`src/rtl/led_mode_ctrl.sv`:
```
// LED mode controller: debounced keys drive run/pause, pattern mode and speed.
// Emits a registered step index and a one-cycle tick on each step advance.
module led_mode_ctrl #(
    parameter logic [19:0] DEB_CNT  = 20'd999_999,
    parameter logic [23:0] TICK_DEF = 24'd9_999_999,
    parameter logic [23:0] TICK_MIN = 24'd1_249_999,
    parameter logic [23:0] TICK_MAX = 24'd15_999_999
) (
    input  logic       sys_clk,
    input  logic       sys_rst,
    input  logic [3:0] key,
    output logic       led_en,
    output logic       running,
    output logic [1:0] mode,
    output logic [1:0] step,
    output logic       tick
);

    typedef enum logic [1:0] {
        IDLE  = 2'd0,
        RUN   = 2'd1,
        PAUSE = 2'd2
    } state_t;

    logic [3:0]       sync1;
    logic [3:0]       sync2;
    logic [3:0]       deb;
    logic [3:0]       deb_d;
    logic [3:0]       press;
    logic [3:0][19:0] dcnt;

    state_t      state;
    state_t      state_nxt;
    logic [1:0]  mode_nxt;
    logic [1:0]  step_nxt;
    logic [23:0] per;
    logic [23:0] per_nxt;
    logic [23:0] cnt;
    logic [23:0] cnt_nxt;
    logic        tick_nxt;
    logic [23:0] per_half;
    logic [24:0] per_dbl;

    assign per_half = per >> 1;
    assign per_dbl  = {per, 1'b1};

    // Two-flop synchronizer; idles high like a released key
    always_ff @(posedge sys_clk or negedge sys_rst) begin
        if (!sys_rst) begin
            sync1 <= '1;
            sync2 <= '1;
        end else begin
            sync1 <= key;
            sync2 <= sync1;
        end
    end

    // Per-key debounce: level follows only after a full stable run
    always_ff @(posedge sys_clk or negedge sys_rst) begin
        if (!sys_rst) begin
            deb  <= '1;
            dcnt <= '0;
        end else begin
            for (int i = 0; i < 4; i++) begin
                if (sync2[i] == deb[i]) begin
                    dcnt[i] <= '0;
                end else if (dcnt[i] == DEB_CNT) begin
                    deb[i]  <= sync2[i];
                    dcnt[i] <= '0;
                end else begin
                    dcnt[i] <= dcnt[i] + 20'd1;
                end
            end
        end
    end

    // Registered press pulse on a debounced 1->0 transition
    always_ff @(posedge sys_clk or negedge sys_rst) begin
        if (!sys_rst) begin
            deb_d <= '1;
            press <= '0;
        end else begin
            deb_d <= deb;
            press <= deb_d & ~deb;
        end
    end

    // Controller state register
    always_ff @(posedge sys_clk or negedge sys_rst) begin
        if (!sys_rst) begin
            state <= IDLE;
        end else begin
            state <= state_nxt;
        end
    end

    // Next state and datapath; lowest key wins, key beats a due tick
    always_comb begin
        state_nxt = state;
        mode_nxt  = mode;
        step_nxt  = step;
        per_nxt   = per;
        cnt_nxt   = cnt;
        tick_nxt  = 1'b0;
        if (press[0]) begin
            mode_nxt = mode + 2'd1;
            step_nxt = 2'd0;
            cnt_nxt  = '0;
        end else if (press[1]) begin
            unique case (state)
                IDLE:    state_nxt = RUN;
                RUN:     state_nxt = PAUSE;
                PAUSE:   state_nxt = RUN;
                default: state_nxt = IDLE;
            endcase
        end else if (press[2]) begin
            if (per_half < TICK_MIN) begin
                per_nxt = TICK_MIN;
            end else begin
                per_nxt = per_half;
            end
            cnt_nxt = '0;
        end else if (press[3]) begin
            if (per_dbl > {1'b0, TICK_MAX}) begin
                per_nxt = TICK_MAX;
            end else begin
                per_nxt = per_dbl[23:0];
            end
            cnt_nxt = '0;
        end else if (state == RUN) begin
            if (cnt == per) begin
                tick_nxt = 1'b1;
                cnt_nxt  = '0;
                step_nxt = step + 2'd1;
            end else begin
                cnt_nxt = cnt + 24'd1;
            end
        end else if (state == IDLE) begin
            cnt_nxt = '0;
        end
    end

    // Registered datapath and outputs
    always_ff @(posedge sys_clk or negedge sys_rst) begin
        if (!sys_rst) begin
            mode    <= 2'd0;
            step    <= 2'd0;
            per     <= TICK_DEF;
            cnt     <= '0;
            tick    <= 1'b0;
            led_en  <= 1'b0;
            running <= 1'b0;
        end else begin
            mode    <= mode_nxt;
            step    <= step_nxt;
            per     <= per_nxt;
            cnt     <= cnt_nxt;
            tick    <= tick_nxt;
            led_en  <= (state_nxt != IDLE);
            running <= (state_nxt == RUN);
        end
    end

endmodule
```
`config.mk`:
```
export PLATFORM = ihp-sg13g2
export DESIGN_NAME = led_mode_ctrl
export DESIGN_NICKNAME = d
export VERILOG_FILES = /design/src/rtl/led_mode_ctrl.sv
export SDC_FILE = /design/constraint.sdc
export NUM_CORES = 1
export LEC_CHECK = 0
export ABC_CLOCK_PERIOD_IN_PS = 1100
export BUFFER_PORTS_ARGS = -buffer_cell sg13g2_buf_2
export CAP_MARGIN = 20
export CORE_AREA = 25 25 192 195
export CTS_CLUSTER_DIAMETER = 30
export DETAILED_ROUTE_END_ITERATION = 16
export DIE_AREA = 0 0 217 220
export HOLD_SLACK_MARGIN = 0.08
export MAX_ROUTING_LAYER = Metal4
export PLACE_DENSITY = 0.84
export REMOVE_ABC_BUFFERS = 1
export SYNTH_ARGS = -nofsm -noshare
export SYNTH_HDL_FRONTEND = slang
export SYNTH_SLANG_ARGS = --single-unit
```
`constraint.sdc`:
```
create_clock -name sys_clk -period 1.1 [get_ports sys_clk]
set_clock_uncertainty 0.05 [all_clocks]
set_input_delay 0.22 -clock sys_clk [delete_from_list [all_inputs] [get_ports sys_clk]]
set_output_delay 0.22 -clock sys_clk [all_outputs]
set_load 0.01 [all_outputs]
```
==> run summary, run 1 <==
Vias/cell = 6.65
Drt pass-1 iters = 4
Vias in the first global route = 6946
CTS max path bufs = 3
CTS tree = built
Synth cell count leaders = dfrbpq_1, nor2_1, xor2_1, nand4_1, xnor2_1
Worst R2R Path Depth = 6
Clock Pin Slew Worst Setup and Hold Paths = 0.03 ns
First-pass GRT wire length = 45300 µm
Critical path fanouts, max = 3
Num CTS Buffers = 49
Grt Metal4 use = 0.00554
Die Span Y = 220 µm
Syn_area_per_cell = 17.9 µm²
Crit path time final = 1.40 ns
Yosys Warn Count = 1
Reg2reg end = cnt[21]$_DFFE_PN0P_
IO Port Bufs = 12
Critical Path RT = 1.29 ns
Core ar. = 27700 µm²
Achievable Freq = 712 MHz
Period utilization = 1.28
Crit path arrival time = 1.59 ns
Post-DP HPWL = 18200 µm
#FFs+latches synth = 157
Power Density = 760 nW/µm²
GRT Metal3 Usage = 0.106
GR Overflow Total = 0
Final antenna-violating net count = 0
Critical path endpoint category = register
Metal2 Resource Use GR = 0.216
Largest net degree at the start of global routing = 17
GRT Overall Usage = 0.109
Final worst hold slack = 0.147 ns
Mapped cell area = 14600 µm²
Finished Core Util = 0.686
Final worst slack = -0.304 ns
Post-synth top area cell = dfrbpq_1
R2r startpoint = cnt[14]$_DFFE_PN0P_
Fill cell count = 1108
Well Taps = 0
WL/cell = 29.1 µm
Mapped Cells = 812
Max-slew violation count = 0
Most frequent cell after synthesis = dfrbpq_1
Area grow syn2layout = 30.5%
CTS Root Cell = buf_8
Final-report setup violation count = 82
Worst hold path type = register to register
H-tree depth = 5
Element type at the critical path start = register
Netlist cell types = 32
Maxcap violations = 0
P_leak = 717 nW
Drc violations = 0
Setup crit end = cnt[21]$_DFFE_PN0P_
Final #Nets = 1142
Initial antenna violation count = 0
Status = finished with violations
Top-area cell type share of the netlist area = 0.528
Actual slew at the worst max-slew pin = 0.244 ns
Place WS = -0.243 ns
Die Area = 47700 µm²
Sequential area share after synthesis = 0.528
Max-fanout violation count = 1
Setup Crit Path Kind = register to register
Setup TNS = -14.43 ns
Primary FF master, synth = dfrbpq_1
RSZ-0062 raised after global routing = true
Final hold viol count = 0
RePlAce Congestion = 0.582
Share of layout cells above drive strength 1 = 0.249
Die width = 217 µm
Initial drt markers = 730
Worst VDD drop = 14800 µV
Starting density of the core = 0.526
Crit. Startpoint = cnt[14]$_DFFE_PN0P_
Std cell rows = 44
Via Count = 7563
Worst-Skew Late Latency = 0.37 ns
Setup slack, reg-to-reg = -0.30 ns
Most Used Layer, Global Route = Metal2
Fin area = 19000 µm²
Rel. slew slack = 0.903
DRT Wirelength = 33100 µm
Post-DP Area = 16200 µm²
Clk sinks = 157
Diode count = 0
Violated checks = fanout limit, setup timing
IO Count = 13
Largest cells by area after synthesis = dfrbpq_1, xor2_1, nor2_1, xnor2_1, nand4_1
-- power breakdown --
group | switching, mW | total (mW) | internal (mW)
Sequential | 0.0177 | 7.80 | 7.78
Clock | 2.05 | 6.37 | 4.32
Combinational | 0.162 | 0.267 | 0.104
Total | 2.23 | 14.4 | 12.2
-- layout by cell type, fill, tap and decap left out, types with 43 or more instances in the layout --
cell      synthesis  layout
xnor2_1          57      57
dfrbpq_2          0      46
buf_8             8      66
nand3_1          43      43
nor2_1          116      98
xor2_1           70      70
nand4_1          59      59
buf_1            22     205
dfrbpq_1        157     111
buf_2            22      79
-- cell families (layout without fill, tap and decap cells) --
logic type | count (synthesis) | count (layout) | synth area share
AOI/OAI and AO/OA | 50 | 50 | 0.0350
xor gates and xnor gates | 127 | 127 | 0.127
buffers and inverters | 88 | 413 | 0.0548
DFF | 157 | 157 | 0.528
muxes | 7 | 7 | 0.00872
and+or+nand+nor | 383 | 383 | 0.247
-- flip-flops by register name, indices dropped and copies added, names as in the netlist --
name,count
press,4
tick,1
sync2,4
deb_d,4
state,2
running,1
dcnt,80
sync1,4
step,2
led_en,1
mode,2
cnt,24
deb,4
per,24
-- per-stage QoR --
stage / total power, mW / std cells
after floorplan: 7.91 / 754
after global placement: 8.07 / 1025
after detailed placement: 8.08 / 1025
after CTS: 14.3 / 1111
after global routing: 14.7 / 1137
final: 14.4 / 1137
-- cell type report --
cell class,count,area (µm²),share of cell area
inverter,30,165,0.00869
sequential,157,7770,0.409
multi-input combinational,567,6350,0.334
timing repair buffer,331,3200,0.168
clock inverter,3,16.3,0.000859
clock buffer,49,1500,0.0791
-- layer usage --
layer	vias up	part of all wire	wire length, µm
Metal1	3539	-	-
Metal2	3503	0.54	17800
Metal3	521	0.36	11800
Metal4	0	0.10	3470
Metal5	-	0	0
-- worst min-delay path by stage --
stage / start / end / cells past startpoint
final: sync1[2]$_DFF_PN1_ / sync2[2]$_DFF_PN1_ / 0
after global routing: sync1[0]$_DFF_PN1_ / sync2[0]$_DFF_PN1_ / 0
after CTS: sync1[2]$_DFF_PN1_ / sync2[2]$_DFF_PN1_ / 0
after detailed placement: sync1[2]$_DFF_PN1_ / sync2[2]$_DFF_PN1_ / 0
after global placement: sync1[1]$_DFF_PN1_ / sync2[1]$_DFF_PN1_ / 0
after floorplan: sync1[0]$_DFF_PN1_ / sync2[0]$_DFF_PN1_ / 0
-- worst max-delay path, stage by stage (launching register included) --
cell and delay (ns):
dfrbpq_1 0.23, and4_2 0.24, buf_1 0.12, and3_1 0.17, and4_2 0.23, nand3_1 0.13, a21oi_1 0.11
-- what timing repair did --
| item | in CTS | in global routing |
|---|---|---|
| hold buffers | 5 | 0 |
| endpoints found under the hold margin | 5 | 0 |
| pin swaps | 70 | 95 |
| resized for setup | 64 | 109 |
| cloned | 0 | 0 |
| setup buffers | 32 | 28 |
| setup endpoints to repair | 89 | 107 |
Power figures use the tool's default switching activity.
==> run 2, diff against run 1 <==
--- a/config.mk
+++ b/config.mk
@@ -5,7 +5,7 @@
 export SDC_FILE = /design/constraint.sdc
 export NUM_CORES = 1
 export LEC_CHECK = 0
-export ABC_CLOCK_PERIOD_IN_PS = 1100
+export ABC_CLOCK_PERIOD_IN_PS = 1300
 export BUFFER_PORTS_ARGS = -buffer_cell sg13g2_buf_2
 export CAP_MARGIN = 20
 export CORE_AREA = 25 25 192 195
@@ -14,7 +14,7 @@
 export DIE_AREA = 0 0 217 220
 export HOLD_SLACK_MARGIN = 0.08
 export MAX_ROUTING_LAYER = Metal4
-export PLACE_DENSITY = 0.84
+export PLACE_DENSITY = 0.81
 export REMOVE_ABC_BUFFERS = 1
 export SYNTH_ARGS = -nofsm -noshare
 export SYNTH_HDL_FRONTEND = slang
==> constraint.sdc (replaced) <==
create_clock -name sys_clk -period 1.3 [get_ports sys_clk]
set_clock_uncertainty 0.05 [all_clocks]
set_input_delay 0.26 -clock sys_clk [delete_from_list [all_inputs] [get_ports sys_clk]]
set_output_delay 0.26 -clock sys_clk [all_outputs]
set_load 0.01 [all_outputs]
==> run 2 against run 1 <==
  * The run still ends with fanout limit, setup timing unresolved
  * Non-clock buffer count is 110 lower
  * Die area stayed put
  * Sequential cell count stayed put
  * Final cell count is 9.7% lower
  * Power is 16% lower
  * Count of clock-buffer cells in the layout stayed put
  * First-iteration DRC count is 23% lower
  * Design area is 5.6% lower
  * Global-route usage is 1.0 points lower
  * Combinational power is 31% lower
  * Critical endpoint is now cnt[16]$_DFFE_PN0P_
  * Largest power group unchanged
  * Highest routed layer unchanged
==> run summary, run 2 (synthesis gave the netlist of run 1 again) <==
Placed cells = 920 (-10%)
Clk sinks = 157 (unchanged)
Diode count = 0 (unchanged)
Post-DP Area = 15400 µm² (-4.9%)
Violated checks = fanout limit, setup timing
Max-slew violation count = 0 (unchanged)
Critical path endpoint category = register
Initial drt markers = 561 (-23%)
IO Count = 13 (unchanged)
Max FFs per register = 80 (unchanged)
Core ar. = 27700 µm² (unchanged)
Initial antenna violation count = 0 (unchanged)
Crit path time final = 1.40 ns (-0.00701 ns)
GR Overflow Total = 0 (unchanged)
Metal2 Resource Use GR = 0.190 (-0.0260)
Vias/cell = 6.56 (-1.4%)
Storage cell area = 7750 µm² (-0.37%)
Largest regs = dcnt: 80 flops, cnt: 24 flops, per: 24 flops
Final worst slack = -0.0967 ns (+0.207 ns)
Period utilization = 1.07 (-0.202)
Place WS = -0.103 ns (+0.140 ns)
IO Port Bufs = 12 (unchanged)
Most Used Layer, Global Route = Metal2
DRT Wirelength = 27500 µm (-17%)
Power Density = 673 nW/µm² (-11%)
Largest net degree at the start of global routing = 17 (unchanged)
Multi-input logic area = 6260 µm² (-1.4%)
RePlAce Congestion = 0.585 (+0.50%)
Status = finished with violations
Worst-Skew Late Latency = 0.37 ns (about the same)
Share of layout cells above drive strength 1 = 0.206 (-0.0425)
Drc violations = 0 (unchanged)
Worst VDD drop = 8340 µV (-44%)
Setup Crit Path Kind = register to register
Final worst hold slack = 0.142 ns (-0.00485 ns)
Clock Pin Slew Worst Setup and Hold Paths = 0.03 ns (about the same)
Vias in the first global route = 6473 (-6.8%)
Crit-path max cell delay = 0.24 ns (about the same)
First-pass GRT wire length = 41100 µm (-9.1%)
P_leak = 767 nW (+7.0%)
Actual slew at the worst max-slew pin = 0.295 ns (+0.0507 ns)
Final #Nets = 1032 (-9.6%)
Fill cell count = 1178 (+6.3%)
H-tree depth = 5 (unchanged)
Top reg by flops = dcnt
Via Count = 6739 (-11%)
Non-Filler Instances = 1027 (-9.7%)
Die Area = 47700 µm² (unchanged)
GRT Metal3 Usage = 0.103 (-0.00348)
Starting density of the core = 0.526 (unchanged)
Max-fanout violation count = 1 (unchanged)
CTS max path bufs = 3 (unchanged)
WL/cell = 26.7 µm (-8.2%)
Post-DP HPWL = 16600 µm (-8.8%)
Critical Path RT = 1.50 ns (+0.21 ns)
Most frequent cells in the layout = buf_1, dfrbpq_1, nor2_1, xor2_1, nand4_1
Well Taps = 0 (unchanged)
Rel. slew slack = 0.882 (-0.0202)
CTS tree = built
Commonest non-fill, non-tap cell in the layout = buf_1
Element type at the critical path start = register
Std cell rows = 44 (unchanged)
Area grow syn2layout = 23.2%
Final antenna-violating net count = 0 (unchanged)
CTS Root Cell = buf_8
CP max stage cell = nand4_1
Final-report setup violation count = 38 (-54%)
Crit-path cells = buf_1, nand4_1, nor3_2, buf_1, nand4_1, xor2_1, nor2_2
Final hold viol count = 0 (unchanged)
Worst hold path type = register to register
Maxcap violations = 0 (unchanged)
Fin area = 17900 µm² (-5.6%)
Critical path fanouts, max = 4 (+1)
Die Span Y = 220 µm (unchanged)
Die width = 217 µm (unchanged)
Grt Metal4 use = 0.00323 (-0.00231)
Drt pass-1 iters = 5 (+1)
GRT Overall Usage = 0.0992 (-0.00996)
Crit path arrival time = 1.60 ns (about the same)
Num CTS Buffers = 49 (unchanged)
RSZ-0062 raised after global routing = true
Achievable Freq = 716 MHz (+0.50%)
run 2: final timing paths:
check	start	end	slack [ns]	cells past startpoint
max in group asynchronous	sys_rst	per[23]$_DFFE_PN1P_	0.64	3
setup / recovery	cnt[9]$_DFFE_PN0P_	cnt[16]$_DFFE_PN0P_	-0.1	7
min in group asynchronous	sys_rst	tick$_DFF_PN0_	0.21	2
hold / removal	sync1[3]$_DFF_PN1_	sync2[3]$_DFF_PN1_	0.14	0
hold reg to reg	sync1[3]$_DFF_PN1_	sync2[3]$_DFF_PN1_	0.14	0
setup reg to reg	cnt[9]$_DFFE_PN0P_	cnt[16]$_DFFE_PN0P_	-0.1	7
run 2: power by group:
| group | internal [mW] | total (mW) | switching (mW) |
|---|---|---|---|
| clock | 3.65 | 5.28 | 1.63 |
| sequential | 6.59 | 6.61 | 0.0223 |
| combinational | 0.0700 | 0.184 | 0.114 |
| total | 10.3 | 12.1 | 1.77 |
run 2: what timing repair did:
item / 4_1_cts / 5_1_grt
setup buffers: 36 / 24
pin swaps: 30 / 43
endpoints found under the hold margin: 4 / 0
hold buffers: 4 / 0
resized for setup: 31 / 82
endpoints found under the setup margin: 35 / 67
run 2: critical path, delay by kind of cell (launching register included):
kind	cells	cell delay (ns)
xor+xnor	1	0.14
buf+inv	2	0.24
flops	1	0.20
simple gates	4	0.65
run 2: final cells by class:
type | count | area share
Sequential cell | 157 | 0.432
Multi-Input combinational cell | 567 | 0.349
Timing Repair Buffer | 221 | 0.125
Clock buffer | 49 | 0.0839
Inverter | 30 | 0.00921
Clock inverter | 3 | 0.000910
run 2: routing by layer:
layer	part of all wire	wire, µm
Metal2	0.54	14900
Metal3	0.38	10500
Metal4	0.074	2040
Metal5	0	0
run 2: metrics by stage:
stage,TNS [ns],total power [mW],utilization
final,-1.41,12.1,0.647
after global routing,-4.94,12.3,0.647
after CTS,-0.164,12.1,0.629
after detailed placement,-0.595,6.82,0.557
after global placement,-0.0887,6.82,0.557
after floorplan,-9.96,6.70,-
==> run 3, diff against run 2 <==
--- a/config.mk
+++ b/config.mk
@@ -8,13 +8,15 @@
 export ABC_CLOCK_PERIOD_IN_PS = 1300
 export BUFFER_PORTS_ARGS = -buffer_cell sg13g2_buf_2
 export CAP_MARGIN = 20
-export CORE_AREA = 25 25 192 195
+export CELL_PAD_IN_SITES_DETAIL_PLACEMENT = 1
+export CELL_PAD_IN_SITES_GLOBAL_PLACEMENT = 1
+export CORE_AREA = 25 25 195 198
 export CTS_CLUSTER_DIAMETER = 30
 export DETAILED_ROUTE_END_ITERATION = 16
-export DIE_AREA = 0 0 217 220
+export DIE_AREA = 0 0 220 223
 export HOLD_SLACK_MARGIN = 0.08
 export MAX_ROUTING_LAYER = Metal4
-export PLACE_DENSITY = 0.81
+export PLACE_DENSITY_LB_ADDON = 0.1
 export REMOVE_ABC_BUFFERS = 1
 export SYNTH_ARGS = -nofsm -noshare
 export SYNTH_HDL_FRONTEND = slang
==> run 3 against run 2 <==
  * Wire length is 5.8% higher
  * Count of clock-buffer cells in the layout stayed put
  * Largest cell class unchanged
  * Maximum frequency is 4.1% higher
  * The run still ends with fanout limit, setup timing unresolved
  * Critical endpoint is now cnt[13]$_DFFE_PN0P_
  * Register-to-register slack better by 0.06 ns
  * Sequential share of layout area is 0.13 points lower
  * Critical path depth is 1 higher
  * Sequential power hardly changed
  * Design area is 0.18% higher
  * Hold slack worse by 0.0033 ns
  * First-iteration DRC count is 34% lower
  * Via count is 3.9% lower
  * Power is 0.16% lower
==> run summary, run 3 (synthesis gave the netlist of run 1 again) <==
Status = finished with violations
Violated checks = fanout limit, setup timing
Multi-input logic area = 6230 µm² (-0.49%)
Starting density of the core = 0.505 (-0.0204)
Final worst slack = -0.0413 ns (+0.0553 ns)
Core ar. = 28800 µm² (+4.0%)
IO Count = 13 (unchanged)
Clk sinks = 157 (unchanged)
Via Count = 6477 (-3.9%)
Most frequent cells in the layout = dfrbpq_1, buf_1, nor2_1, xor2_1, buf_8
Fill cell count = 1746 (+48%)
Commonest non-fill, non-tap cell in the layout = dfrbpq_1
R2r startpoint = per[5]$_DFFE_PN1P_
Setup crit end = cnt[13]$_DFFE_PN0P_
RePlAce Congestion = 0.561 (-4.2%)
CTS max path bufs = 3 (unchanged)
WL/cell = 28.3 µm (+5.7%)
P_leak = 700 nW (-8.7%)
Diode count = 0 (unchanged)
Critical Path RT = 1.50 ns (about the same)
Reg2reg end = cnt[13]$_DFFE_PN0P_
Die Span Y = 223 µm (+1.4%)
Drc violations = 0 (unchanged)
Crit path arrival time = 1.54 ns (-0.06 ns)
Element type at the critical path start = register
Actual slew at the worst max-slew pin = 0.261 ns (-0.0343 ns)
First-pass GRT wire length = 44800 µm (+9.0%)
Rel. slew slack = 0.896 (+0.0137)
IO Port Bufs = 12 (unchanged)
RSZ-0062 raised after global routing = true
Max-slew violation count = 0 (unchanged)
Setup Crit Path Kind = register to register
Top delay family on crit path = buffers and inverters
Storage cell area = 7740 µm² (-0.12%)
Maxcap violations = 0 (unchanged)
Worst hold path type = input pin to asynchronous set/reset pin
CP dominant cell by count = buf_1
Largest net degree at the start of global routing = 17 (unchanged)
Crit-path cells = xnor2_1, nor4_2, buf_1, nand3_1, o21ai_1, buf_8, buf_1, nor2_1
Crit path time final = 1.34 ns (-0.0553 ns)
Final antenna-violating net count = 0 (unchanged)
Place WS = -0.126 ns (-0.0223 ns)
Vias/cell = 6.30 (-4.0%)
GRT Overall Usage = 0.108 (+0.00881)
Power Density = 671 nW/µm² (-0.34%)
Bufs and invs on worst path = 3 (+1)
Drt pass-1 iters = 4 (-1)
Top reg by flops = dcnt
Placed cells = 929 (+0.98%)
Critical path fanouts, max = 6 (+2)
Period utilization = 1.03 (-0.0426)
DRT Wirelength = 29100 µm (+5.8%)
Well Taps = 0 (unchanged)
Levels on crit path = 8 (+1)
Vias in the first global route = 6755 (+4.4%)
CTS Root Cell = buf_8
Die Area = 49100 µm² (+2.8%)
Critical path endpoint category = register
CP max stage cell = dfrbpq_1
H-tree depth = 5 (unchanged)
Max FFs per register = 80 (unchanged)
Non-Filler Instances = 1028 (+0.097%)
Setup slack, reg-to-reg = -0.04 ns (+0.06 ns)
Crit. Startpoint = per[5]$_DFFE_PN1P_
Final hold viol count = 0 (unchanged)
Worst-Skew Late Latency = 0.37 ns (about the same)
Final #Nets = 1033 (+0.097%)
CTS tree = built
Die width = 220 µm (+1.4%)
Setup TNS = -0.547 ns (+0.868 ns)
Max-fanout violation count = 1 (unchanged)
Achievable Freq = 746 MHz (+4.1%)
Initial antenna violation count = 0 (unchanged)
Largest regs = dcnt: 80 flops, cnt: 24 flops, per: 24 flops
Num CTS Buffers = 49 (unchanged)
Initial drt markers = 373 (-34%)
Worst R2R Path Depth = 8 (+1)
Crit-path max cell delay = 0.20 ns (-0.04 ns)
Final-report setup violation count = 25 (-34%)
Worst VDD drop = 14900 µV (+78%)
Clock Pin Slew Worst Setup and Hold Paths = 0.03 ns (about the same)
Area grow syn2layout = 23.4%
Share of layout cells above drive strength 1 = 0.206 (about the same)
GR Overflow Total = 0 (unchanged)
Std cell rows = 45 (+2.3%)
Post-DP HPWL = 20300 µm (+22%)
## run 3: cell types whose count changed in the layout (fill, tap and decap cells not counted), sizes merged
cell	delta
buf	+1
## run 3: what timing repair did
item,4_1_cts,5_1_grt
endpoints found under the setup margin,34,76
hold buffers,4,0
setup buffers,14,31
pin swaps,23,68
gates resized for setup,23,94
hold endpoints to repair,4,0
## run 3: layout make-up
| type | instances | area share |
|---|---|---|
| flip-flops and latches | 157 | 0.431 |
| inverters | 30 | 0.00919 |
| clock inverters | 3 | 0.000909 |
| clock buffers | 49 | 0.0837 |
| multi-input cells | 567 | 0.347 |
| repair buffers | 222 | 0.129 |
## run 3: worst register-to-register path, stage by stage (launching register included)
cell      delay (ns)
dfrbpq_1        0.20
xnor2_1         0.14
nor4_2          0.17
buf_1           0.11
nand3_1         0.11
o21ai_1         0.17
buf_8           0.14
buf_1           0.09
nor2_1          0.04
## run 3: report_power, final
| part | switching [mW] | internal, mW |
|---|---|---|
| Combinational | 0.115 | 0.0665 |
| Clock | 1.62 | 3.65 |
| Sequential | 0.0208 | 6.58 |
| Total | 1.75 | 10.3 |
## run 3: through the flow
step	util	instance area [µm²]	hold slack, ns	power (mW)
detailed placement	0.536	15500	0.136	6.82
finish	0.623	18000	0.138	12.1
CTS	0.600	17300	0.124	12.1
global route	0.623	18000	0.123	12.4
floorplan	-	13900	0.134	6.70
global placement	0.536	15500	0.135	6.81
## run 3: worst min path at each step
stage,start,to,depth (start not counted)
global route,sys_rst,dcnt[42]$_DFF_PN0_,1
floorplan,sync1[0]$_DFF_PN1_,sync2[0]$_DFF_PN1_,0
finish,sys_rst,dcnt[42]$_DFF_PN0_,1
detailed placement,sync1[3]$_DFF_PN1_,sync2[3]$_DFF_PN1_,0
global placement,sync1[1]$_DFF_PN1_,sync2[1]$_DFF_PN1_,0
CTS,sys_rst,dcnt[42]$_DFF_PN0_,1
## run 3: per-layer routing
metal | vias up | routed length, µm | GRT usage
Metal1 | 3318 | - | -
Metal3 | 125 | 11200 | 0.108
Metal2 | 3034 | 16800 | 0.214
Metal4 | 0 | 986 | 0.00201
Metal5 | - | 0 | -
